**config.mk**
```make
export PLATFORM = asap7
export DESIGN_NAME = uart_transmit
export DESIGN_NICKNAME = d
export VERILOG_FILES = /design/src/rtl/uart_pkg.sv /design/src/rtl/uart_tx_baud.sv /design/src/rtl/uart_transmit.sv
export SDC_FILE = /design/constraint.sdc
export NUM_CORES = 1
export LEC_CHECK = 0
export ABC_AREA = 1
export BUFFER_PORTS_ARGS = -buffer_cell BUFx4_ASAP7_75t_R
export CORE_MARGIN = 1.2
export CORE_UTILIZATION = 51
export CORNER = BC
export CTS_CLUSTER_SIZE = 24
export DETAILED_ROUTE_END_ITERATION = 16
export PLACE_DENSITY = 0.78
export SLEW_MARGIN = 10
export SYNTH_ARGS = -nofsm -noshare
export SYNTH_HDL_FRONTEND = slang
export SYNTH_SLANG_ARGS = --single-unit
```
**constraint.sdc**
```tcl
# times in ps, capacitances in fF
create_clock -name clk -period 190 [get_ports clk]
set_input_delay 28.5 -clock clk [delete_from_list [all_inputs] [get_ports clk]]
set_output_delay 28.5 -clock clk [all_outputs]
set_load 2 [all_outputs]
```
**src/rtl/uart_pkg.sv**
```systemverilog
// Shared definitions for the 8051-style serial port (transmit and receive paths).
package uart_pkg;

   typedef enum logic [2:0] {
      IDLE  = 3'd0,
      START = 3'd1,
      DATA  = 3'd2,
      BIT9  = 3'd3,
      STOP  = 3'd4
   } tx_state_e;

   localparam logic [1:0] MODE0 = 2'd0;
   localparam logic [1:0] MODE1 = 2'd1;
   localparam logic [1:0] MODE2 = 2'd2;
   localparam logic [1:0] MODE3 = 2'd3;

   localparam logic [7:0] SCON_SFR_ADDR = 8'h98;
   localparam logic [7:0] SBUF_SFR_ADDR = 8'h99;

endpackage

```
**src/rtl/uart_tx_baud.sv**
```systemverilog
// Bit-time generator for the transmitter: 16x oversample counter for modes 1-3
// and the two-phase T7 shift clock for mode 0.
module uart_tx_baud
   import uart_pkg::*;
#(
   parameter int OVS_W = 4
) (
   input  logic       clk,
   input  logic       rst_n,
   input  logic       run_i,
   input  logic [1:0] mode_i,
   input  logic       tc_i,
   input  logic       t7_i,
   output logic       phase_o,
   output logic       bit_tick_o
);

   logic [OVS_W-1:0] ovsCnt_q, ovsCnt_d;
   logic             phase_q, phase_d;
   logic             syncMode;

   assign syncMode = (mode_i == MODE0);

   // Held at zero while idle, so a load always starts a full bit time even
   // when TC or T7 lands in the same cycle as the SBUF write.
   always_comb begin
      ovsCnt_d = ovsCnt_q;
      phase_d  = phase_q;
      if (!run_i) begin
         ovsCnt_d = '0;
         phase_d  = 1'b0;
      end else if (syncMode) begin
         if (t7_i) phase_d = ~phase_q;
      end else if (tc_i) begin
         ovsCnt_d = ovsCnt_q + OVS_W'(1);
      end
   end

   always_ff @(posedge clk or negedge rst_n) begin
      if (!rst_n) begin
         ovsCnt_q <= '0;
         phase_q  <= 1'b0;
      end else begin
         ovsCnt_q <= ovsCnt_d;
         phase_q  <= phase_d;
      end
   end

   assign phase_o    = phase_q;
   assign bit_tick_o = run_i && (syncMode ? (t7_i && phase_q)
                                          : (tc_i && (&ovsCnt_q)));

endmodule

```
**src/rtl/uart_transmit.sv**
```systemverilog
// Transmit half of the 8051 serial port. Define TX_HOLD_EN to add a one-entry
// holding register that chains a second frame without an idle bit time.
module uart_transmit
   import uart_pkg::*;
#(
   parameter logic [7:0] SBUF_ADDR = SBUF_SFR_ADDR,
   parameter int         OVS_W     = 4
) (
   input  logic       clk,
   input  logic       rst_n,
   input  logic [7:0] AB,
   input  logic [7:0] din,
   input  logic       wr_n,
   input  logic [1:0] SM,
   input  logic       TB8,
   input  logic       TC,
   input  logic       T7,
   output logic       txd,
   output logic       rxd_out,
   output logic       rxd_oe,
   output logic       busy,
   output logic       TI
);

   tx_state_e  state_q, state_d;
   logic [7:0] shift_q, shift_d;
   logic [2:0] bitCnt_q, bitCnt_d;
   logic [1:0] mode_q, mode_d;
   logic       tb8_q, tb8_d;
   logic       ti_q, ti_d;
   logic       sbufWrite, bitTick, phase, frameDone, startFrame;
   logic [7:0] startData;
`ifdef TX_HOLD_EN
   logic [7:0] holdData_q, holdData_d;
   logic       holdFull_q, holdFull_d;
`endif

   assign sbufWrite = !wr_n && (AB == SBUF_ADDR);
   assign busy      = (state_q != IDLE);

   uart_tx_baud #(.OVS_W(OVS_W)) u_baud (
      .clk        (clk),
      .rst_n      (rst_n),
      .run_i      (busy),
      .mode_i     (mode_q),
      .tc_i       (TC),
      .t7_i       (T7),
      .phase_o    (phase),
      .bit_tick_o (bitTick)
   );

   // Frame sequencing; a new frame (fresh load or held byte) overrides the
   // end-of-frame return to IDLE and samples SM/TB8 at that moment.
   always_comb begin
      state_d    = state_q;
      shift_d    = shift_q;
      bitCnt_d   = bitCnt_q;
      mode_d     = mode_q;
      tb8_d      = tb8_q;
      frameDone  = 1'b0;
      startFrame = (state_q == IDLE) && sbufWrite;
      startData  = din;
`ifdef TX_HOLD_EN
      holdData_d = holdData_q;
      holdFull_d = holdFull_q;
`endif
      case (state_q)
         START: if (bitTick) state_d = DATA;
         DATA: begin
            if (bitTick) begin
               shift_d  = {1'b0, shift_q[7:1]};
               bitCnt_d = bitCnt_q + 3'd1;
               if (bitCnt_q == 3'd7) begin
                  if (mode_q == MODE0) begin
                     state_d   = IDLE;
                     frameDone = 1'b1;
                  end else if (mode_q == MODE1) begin
                     state_d = STOP;
                  end else begin
                     state_d = BIT9;
                  end
               end
            end
         end
         BIT9: if (bitTick) state_d = STOP;
         STOP: begin
            if (bitTick) begin
               state_d   = IDLE;
               frameDone = 1'b1;
            end
         end
         default: state_d = IDLE;
      endcase
`ifdef TX_HOLD_EN
      if (busy && sbufWrite && !holdFull_q) begin
         holdFull_d = 1'b1;
         holdData_d = din;
      end
      if (frameDone && holdFull_d) begin
         startFrame = 1'b1;
         startData  = holdData_d;
         holdFull_d = 1'b0;
      end
`endif
      if (startFrame) begin
         state_d  = (SM == MODE0) ? DATA : START;
         shift_d  = startData;
         bitCnt_d = 3'd0;
         mode_d   = SM;
         tb8_d    = TB8;
      end
      ti_d = frameDone;
   end

   always_ff @(posedge clk or negedge rst_n) begin
      if (!rst_n) begin
         state_q  <= IDLE;
         shift_q  <= 8'h00;
         bitCnt_q <= 3'd0;
         mode_q   <= MODE0;
         tb8_q    <= 1'b0;
         ti_q     <= 1'b0;
      end else begin
         state_q  <= state_d;
         shift_q  <= shift_d;
         bitCnt_q <= bitCnt_d;
         mode_q   <= mode_d;
         tb8_q    <= tb8_d;
         ti_q     <= ti_d;
      end
   end

`ifdef TX_HOLD_EN
   always_ff @(posedge clk or negedge rst_n) begin
      if (!rst_n) begin
         holdData_q <= 8'h00;
         holdFull_q <= 1'b0;
      end else begin
         holdData_q <= holdData_d;
         holdFull_q <= holdFull_d;
      end
   end
`endif

   // In mode 0 txd is the shift clock: low in the first half of each bit, high in the second.
   always_comb begin
      txd = 1'b1;
      case (state_q)
         START:   txd = 1'b0;
         DATA:    txd = (mode_q == MODE0) ? phase : shift_q[0];
         BIT9:    txd = tb8_q;
         default: txd = 1'b1;
      endcase
   end

   assign rxd_out = (state_q == DATA && mode_q == MODE0) ? shift_q[0] : 1'b1;
   assign rxd_oe  = busy && (mode_q == MODE0);
   assign TI      = ti_q;

endmodule

```
==> results of run 1 <==
worst paths after layout:
check                           startpoint                  to  slack (ps)  depth (start not counted)
worst max register to register   mode_q[1]          shift_q[1]          -8                          9
worst min-delay path                 rst_n  u_baud.ovsCnt_q[1]           7                          2
worst max-delay path            state_q[0]                 txd         -16                          5
min in group clk                    din[7]          shift_q[7]           7                          3
worst min register to register  shift_q[7]          shift_q[7]          39                          1
max in group asynchronous            rst_n          shift_q[1]         171                          2
kinds of logic (layout without fill, tap and decap cells):
logic type / Yosys count / count (layout) / synth area share [%]
flip-flops: 23 / 23 / 38.81
other: 1 / 23 / 0.1947
buffers and inverters: 37 / 99 / 7.917
AO/OA/AOI/OAI: 40 / 40 / 20.12
AND/OR/NAND/NOR: 75 / 75 / 32.97
cell usage in the layout, fill, tap and decap left out:
master,n
INVx1,32
BUFx4,24
DFFASRHQNx1,23
TIEHIx1,23
BUFx3,22
NOR2x1,17
NAND2x1,15
AND3x1,14
AO21x1,12
OAI21x1,10
BUFx6f,10
NAND2x2,9
AOI21x1,9
AND2x2,7
AOI22x1,5
BUFx2,5
NOR2x2,4
NOR3x1,3
NAND3x1,3
INVx2,2
OA21x2,2
OR2x2,2
BUFx4f,2
INVx5,1
OR3x1,1
INVx4,1
AOI211x1,1
OAI22x1,1
worst register-to-register path: stages, from the launching register on:
cell,delay (ps)
DFFASRHQNx1,53
NAND2x2,17
BUFx6f,16
NAND2x2,8
NOR2x1,12
AOI21x1,15
OAI21x1,25
BUFx3,23
OAI21x1,10
NAND2x1,8
final cells by class:
class,count,area (um2),area share (%)
Multi-Input combinational cell,115,12.28,38.93
Clock buffer,4,0.2916,0.9246
Tie cell,23,1.006,3.190
Tap cell,48,1.400,4.438
Inverter,36,1.706,5.409
Timing Repair Buffer,59,6.138,19.46
Sequential cell,23,8.719,27.65
stage by stage:
step / worst slack [ps] / util (%) / instance area, um2 / hold slack (ps) / power, mW
after global placement: 2.889 / 68.41 / 29.20 / 37.17 / 0.6637
after floorplan: -17.20 / - / 23.63 / 11.60 / 0.5518
after global routing: -21.05 / 73.87 / 31.54 / 5.258 / 0.8762
final: -16.22 / 73.87 / 31.54 / 6.579 / 0.8437
after detailed placement: 2.232 / 68.41 / 29.20 / 37.05 / 0.6653
after CTS: -16.73 / 72.95 / 31.14 / 6.340 / 0.8294
power by group:
part	switching [mW]	internal (mW)
clock	0.0563	0.0283
combinational	0.267	0.248
sequential	0.0305	0.213
total	0.354	0.490
registers in the layout (all words and copies together) (netlist names):
register         count
mode_q               2
u_baud.phase_o       1
tb8_q                1
shift_q              8
state_q              3
bitCnt_q             3
u_baud.ovsCnt_q      4
TI                   1
per-layer routing:
metal / up-vias / part of all wire (%)
M4: 21 / 11
M7: - / 0
M5: 0 / 3.6
M1: 702 / -
M2: 969 / 36
M6: 0 / 0
M3: 123 / 49
repair_timing:
action	CTS	global route
gates resized for setup	15	5
setup buffers	12	4
endpoints found under the hold margin	23	0
setup endpoints to repair	12	17
hold buffers	1	0
pin swaps	15	17
==> results.tsv, run 1 <==
metric	value	unit
outcome	complete, but fails checks	
violations	negative setup slack	
syn2layout_area_growth	40.36	%
drive_gt1_share	35.00	%
post-route-min-period	206.2	ps
dr_wl_m4	49	um
grt_busiest_layer	M2	
synthCells	176	
tns	-77.98	ps
cts_buffers	3	
finalSetupViolations	15	
die_area	81.67	um2
fillers	238	
synth_flop_cell	DFFASRHQNx1	
ys_warn_count	1	
synth_top_area_cell	DFFASRHQNx1	
ys_async_sr_fraction	100.0	%
placed_cells	288	
grt_use_m4	2.277	%
gp_congestion	0.4859	
post_drt_wl_per_cell	1.432	um
cp_cell_sequence	AND3x1 -> OA21x2 -> OA21x2 -> OR3x1 -> BUFx4f	
drt-m2-wl	159	um
ys_seq_area_share	38.81	%
use_m3	14.30	%
portBuffers	28	
clk_pin_slew	29	ps
cts_sinks	23	
initial_core_util	52.63	%
first_global_vias	1638	
finalNonFillerCells	308	
maxCapViolCount	0	
fp.dieH	9.037	um
finalHoldViolCount	0	
drc	0	
nets	285	
p_leak	18.89	nW
peakVddDrop	5.330	mV
clkLatencyLatePin	36	ps
drt_wl_total	441	um
slowest_stage	DFFASRHQNx1	
coreArea	42.69	um2
critical_path_buf_inv_count	1	
grt.total_usage	7.074	%
powerDensity	26750	nW/um2
crit_path_frequent_cell	OA21x2	
finClkSkew	3.008	ps
cts_tree	done	
diodes	0	
crit_required	162	ps
setup_slack	-16.22	ps
critPathTopFamily	flip-flops	
htree_levels	1	
relSlewSlack	86.68	%
die_x	9.037	um
synthTopCellsByArea	DFFASRHQNx1, NAND2x1, NOR2x1	
tightest_slew	42.62	ps
crit_path_max_incr_delay	58	ps
syn_area_per_cell	0.1277	um2
yosysMostFrequentCell	INVx1	
synth_top_area_share	38.81	%
dp_hpwl	337.4	um
path_class	reg -> out	
synth_commonest_cells	INVx1, DFFASRHQNx1, NAND2x1, NOR2x1, AND3x1	
root_buffer	BUFx2	
grt_first_pass_wirelength	727	um
gr-total-overflow	0	
drtIter0Drc	23	
critPathCaptureType	output pin	
report.final.slew_viol_count	0	
max_freq	4.849	GHz
antenna_left	0	
clockBufferDepth	2	
grt_max_degree	24	
hp-class	in -> async	
path_max_fanout	4	
rsz0062_at_grt	true	
io_pins	29	
vias_per_cell	5.893	
synthDistinctLibCells	24	
ys_ff_latch	23	
critPathArrivalTime	178	ps
dr.pass1.iters	2	
m2_usage	15.69	%
startpoint_type	register	
vias	1815	
rows	24	
syn_area	22.47	um2
fin_crit_sh	108.5	%
wl_m3	215	um
(Power assumes the default switching activity.)
==> inputs of run 2 (changes only) <==
--- a/config.mk
+++ b/config.mk
@@ -13,6 +13,7 @@
 export CTS_CLUSTER_SIZE = 24
 export DETAILED_ROUTE_END_ITERATION = 16
 export PLACE_DENSITY = 0.78
+export RECOVER_POWER = 100
 export SLEW_MARGIN = 10
 export SYNTH_ARGS = -nofsm -noshare
 export SYNTH_HDL_FRONTEND = slang
==> results.tsv, run 2 (same netlist as run 1, synthesis figures left out) <==
metric	value	unit
grt.total_usage	7.074	%
drtIter0Drc	25	
finalHoldViolCount	0	
dp_hpwl	337.4	um
largest_reg_flops	8	
netSwitchingFraction	42.23	%
die_x	9.037	um
dr.pass1.iters	2	
grt_max_degree	24	
top_register	shift_q	
initial_core_util	52.63	%
drc	0	
diodes	0	
violations	negative setup slack	
antenna_left	0	
maxCapViolCount	0	
vias	1794	
top_regs	shift_q: 8 flops, u_baud.ovsCnt_q: 4 flops	
path_max_fanout	4	
post_drt_wl_per_cell	1.438	um
finClkSkew	3.014	ps
cts_tree	done	
critPathArrivalTime	177	ps
hp-class	in -> reg	
clockBufferDepth	2	
clk_pin_slew	29	ps
internal-power	480.3	uW
setup_slack	-15.47	ps
clkLatencyLatePin	36	ps
relSlewSlack	76.90	%
coreArea	42.69	um2
outcome	complete, but fails checks	
rows	24	
portBuffers	28	
power_frac_comb	60.6	%
vias_per_cell	5.825	
crit_required	162	ps
tightest_slew	73.91	ps
top_layer	M5	
power.share.clock	10.1	%
p_leak	18.38	nW
gr-total-overflow	0	
io_pins	29	
finalSetupViolations	18	
whs	6.731	ps
cts_sinks	23	
switchingPower	351.1	uW
dr_wl_m4	48	um
drt-m2-wl	162	um
final_cell_mix	INVx1, DFFASRHQNx1, TIEHIx1, BUFx4, BUFx3	
htree_levels	1	
critPathCaptureType	output pin	
cts_buffers	3	
wl_m3	215	um
rsz0062_at_grt	true	
max_freq	4.867	GHz
die_area	81.67	um2
place_ws	2.232	ps
drt_wl_total	443	um
grt_first_pass_wirelength	727	um
final_common_cell	INVx1	
fin_crit_sh	108.1	%
report.final.slew_viol_count	0	
drive_gt1_share	34.62	%
powerDensity	26610	nW/um2
startpoint_type	register	
post-route-util	73.19	%
peakVddDrop	5.172	mV
fp.dieH	9.037	um
power.total	831.4	uW
post-route-min-period	205.5	ps
first_global_vias	1638	
gp_congestion	0.4859	
root_buffer	BUFx2	
syn2layout_area_growth	39.06	%
path_class	reg -> out	
pwr-share-seq	29.3	%
nets	285	
==> run 2: through the flow <==
step | setup TNS [ps] | std cells | cell area [um2]
finish | -171.0 | 308 | 31.24
global route | -287.5 | 308 | 31.24
CTS | -47.69 | 305 | 31.14
detailed placement | 0 | 288 | 29.20
global placement | 0 | 288 | 29.20
floorplan | -114.6 | 198 | 23.63
==> run 2: path summary, 6_finish.rpt <==
path | from | end | slack [ps] | cells after the start
min in group asynchronous | rst_n | u_baud.ovsCnt_q[2] | 11 | 2
hold / removal | din[7] | shift_q[7] | 7 | 3
setup reg to reg | state_q[0] | bitCnt_q[1] | -11 | 9
max in group asynchronous | rst_n | shift_q[1] | 163 | 2
setup / recovery | state_q[0] | txd | -15 | 5
hold reg to reg | shift_q[7] | shift_q[7] | 39 | 1
==> run 2: worst max-delay path, cell delays in order (launching register included) <==
cell	delay [ps]
DFFASRHQNx1	58
AND3x1	25
OA21x2	17
OA21x2	15
OR3x1	12
BUFx4f	13
==> run 2: area by class of cell <==
class | count | area [um2]
flip-flops and latches | 23 | 8.719
clock buffers | 4 | 0.2916
repair buffers | 59 | 5.905
well taps | 48 | 1.400
fillers | 242 | 11.45
inverters | 36 | 1.706
multi-input cells | 115 | 12.22
tie cells | 23 | 1.006
==> run 2: what timing repair did <==
item	4_1_cts	5_1_grt
pin swaps	15	17
hold endpoints to repair	23	0
setup endpoints to repair	12	17
hold buffers	1	0
gates resized for setup	15	5
setup buffers	12	4
==> run 2: power by group through the flow <==
stage	Sequential, mW	Clock, mW	Combinational (mW)
2_1_floorplan	0.251	0	0.301
3_3_place_gp	0.253	0	0.411
3_5_place_dp	0.254	0	0.412
4_1_cts	0.243	0.0851	0.501
5_1_grt	0.246	0.0909	0.526
6_report	0.243	0.0844	0.504
==> run 2: routing by layer <==
layer  global-route usage (%)  vias to the layer above
M7                          0                        -
M6                          0                        0
M5                      2.052                        0
M4                      2.277                       21
M3                      14.30                      120
M2                      15.69                      951
M1                          -                      702
==> inputs of run 3 (changes only) <==
--- a/config.mk
+++ b/config.mk
@@ -12,7 +12,7 @@
 export CORNER = BC
 export CTS_CLUSTER_SIZE = 24
 export DETAILED_ROUTE_END_ITERATION = 16
-export PLACE_DENSITY = 0.78
+export PLACE_DENSITY = 0.77
 export RECOVER_POWER = 100
 export SLEW_MARGIN = 10
 export SYNTH_ARGS = -nofsm -noshare
==> results.tsv, run 3 (same netlist as run 1, synthesis figures left out) <==
metric	value	unit
fp.dieH	9.037	um
drtIter0Drc	44	
maxCapViolCount	0	
wl_m3	222	um
clk_pin_slew	27	ps
powerDensity	26620	nW/um2
antenna_left	0	
rrSetupSlack	-5	ps
die_area	81.67	um2
slowest_stage	DFFASRHQNx1	
vias_per_cell	5.604	
finalSetupViolations	12	
rows	24	
cp_cell_sequence	AND3x2 -> OA21x2 -> OA21x2 -> OR3x1 -> BUFx4f	
crit_cells	5	
root_buffer	BUFx2	
final_cell_mix	INVx1, DFFASRHQNx1, TIEHIx1, BUFx4, BUFx3	
drt_wl_total	438	um
ff2ff_path_depth	9	
p_leak	19.07	nW
critPathTopFamily	flip-flops	
htree_levels	1	
multiInputGateArea	12.60	um2
report.final.slew_viol_count	0	
tns	-65.83	ps
io_pins	29	
top_regs	shift_q: 8 flops, u_baud.ovsCnt_q: 4 flops	
tightest_slew	76.24	ps
fin_crit_sh	108.9	%
cts_buffers	3	
seq_area	8.719	um2
clockBufferDepth	2	
outcome	complete, but fails checks	
clkLatencyLatePin	36	ps
gr-total-overflow	0	
crit_path_max_incr_delay	58	ps
gp_congestion	0.5483	
top_register	shift_q	
path_class	reg -> out	
post-route-min-period	206.8	ps
grt_max_degree	24	
critPathArrivalTime	178	ps
syn2layout_area_growth	41.40	%
initial_core_util	52.63	%
critPathCaptureType	output pin	
startpoint_type	register	
rsz0062_at_grt	true	
holdPathStages	3	
max_freq	4.835	GHz
cts_sinks	23	
peakVddDrop	4.734	mV
nets	285	
crit_required	162	ps
grt_first_pass_wirelength	722	um
drc	0	
drive_gt1_share	36.92	%
finalNonFillerCells	308	
vias	1726	
critical_path_buf_inv_count	1	
dr.pass1.iters	3	
dr_wl_m4	42	um
portBuffers	28	
fillers	235	
die_x	9.037	um
path_max_fanout	4	
relSlewSlack	76.18	%
coreArea	42.69	um2
violations	negative setup slack	
crit_path_frequent_cell	OA21x2	
setup_slack	-16.85	ps
cts_tree	done	
top_layer	M5	
hp-class	in -> reg	
largest_reg_flops	8	
grt.total_usage	7.103	%
placed_cells	287	
final_common_cell	INVx1	
post_drt_wl_per_cell	1.422	um
finClkSkew	3.213	ps
diodes	0	
drt-m2-wl	156	um
finalHoldViolCount	0	
first_global_vias	1712	
dp_hpwl	341.2	um
## run 3: worst paths after layout
| kind | startpoint | end |
|---|---|---|
| worst max-delay path | state_q[0] | txd |
| worst min-delay path | din[7] | shift_q[7] |
| worst max register to register | state_q[0] | shift_q[5] |
| worst min register to register | shift_q[7] | shift_q[7] |
| max in group asynchronous | rst_n | shift_q[7] |
| min in group asynchronous | rst_n | TI |
## run 3: area by class of cell
class	instances	area share (%)
Multi-Input combinational cell	115	39.65
Sequential cell	23	27.44
Timing Repair Buffer	59	18.95
Inverter	36	5.461
Tap cell	48	4.406
Tie cell	23	3.167
Clock buffer	4	0.9179
## run 3: report_power, final
group,switching [mW],internal [mW]
combinational,0.272,0.246
sequential,0.0323,0.213
clock,0.0549,0.0283
## run 3: worst reg2reg max path, delay by kind of cell, from the launching register on
family / cells / stage delay (ps)
buffers and inverters: 2 / 27
AOI/OAI and AO/OA: 1 / 19
DFF: 1 / 58
and+or+nand+nor: 6 / 80
## run 3: metal layers
metal	vias to the layer above	global-route usage (%)
M1	701	-
M2	905	15.24
M3	100	14.50
M4	20	2.174
M5	0	2.592
M6	0	0
M7	-	0
## run 3: repair_timing
action                     in CTS  in global routing
setup buffers                  14                  3
resized for setup              12                 10
setup endpoints to repair      14                 16
hold buffers                    1                  0
gates cloned                    0                  0
pin swaps                      13                 11
hold endpoints to repair       23                  0
## run 3: through the flow
stage / setup WS, ps / cell area (um2) / hold WS [ps] / util, % / power (mW)
floorplan: -17.20 / 23.63 / 11.60 / - / 0.5518
global placement: 1.920 / 29.12 / 36.84 / 68.20 / 0.6688
detailed placement: -1.105 / 29.12 / 36.74 / 68.20 / 0.6716
CTS: -16.43 / 31.13 / 6.774 / 72.92 / 0.8277
global route: -21.24 / 31.77 / 5.789 / 74.42 / 0.8785
finish: -16.85 / 31.77 / 7.024 / 74.42 / 0.8457
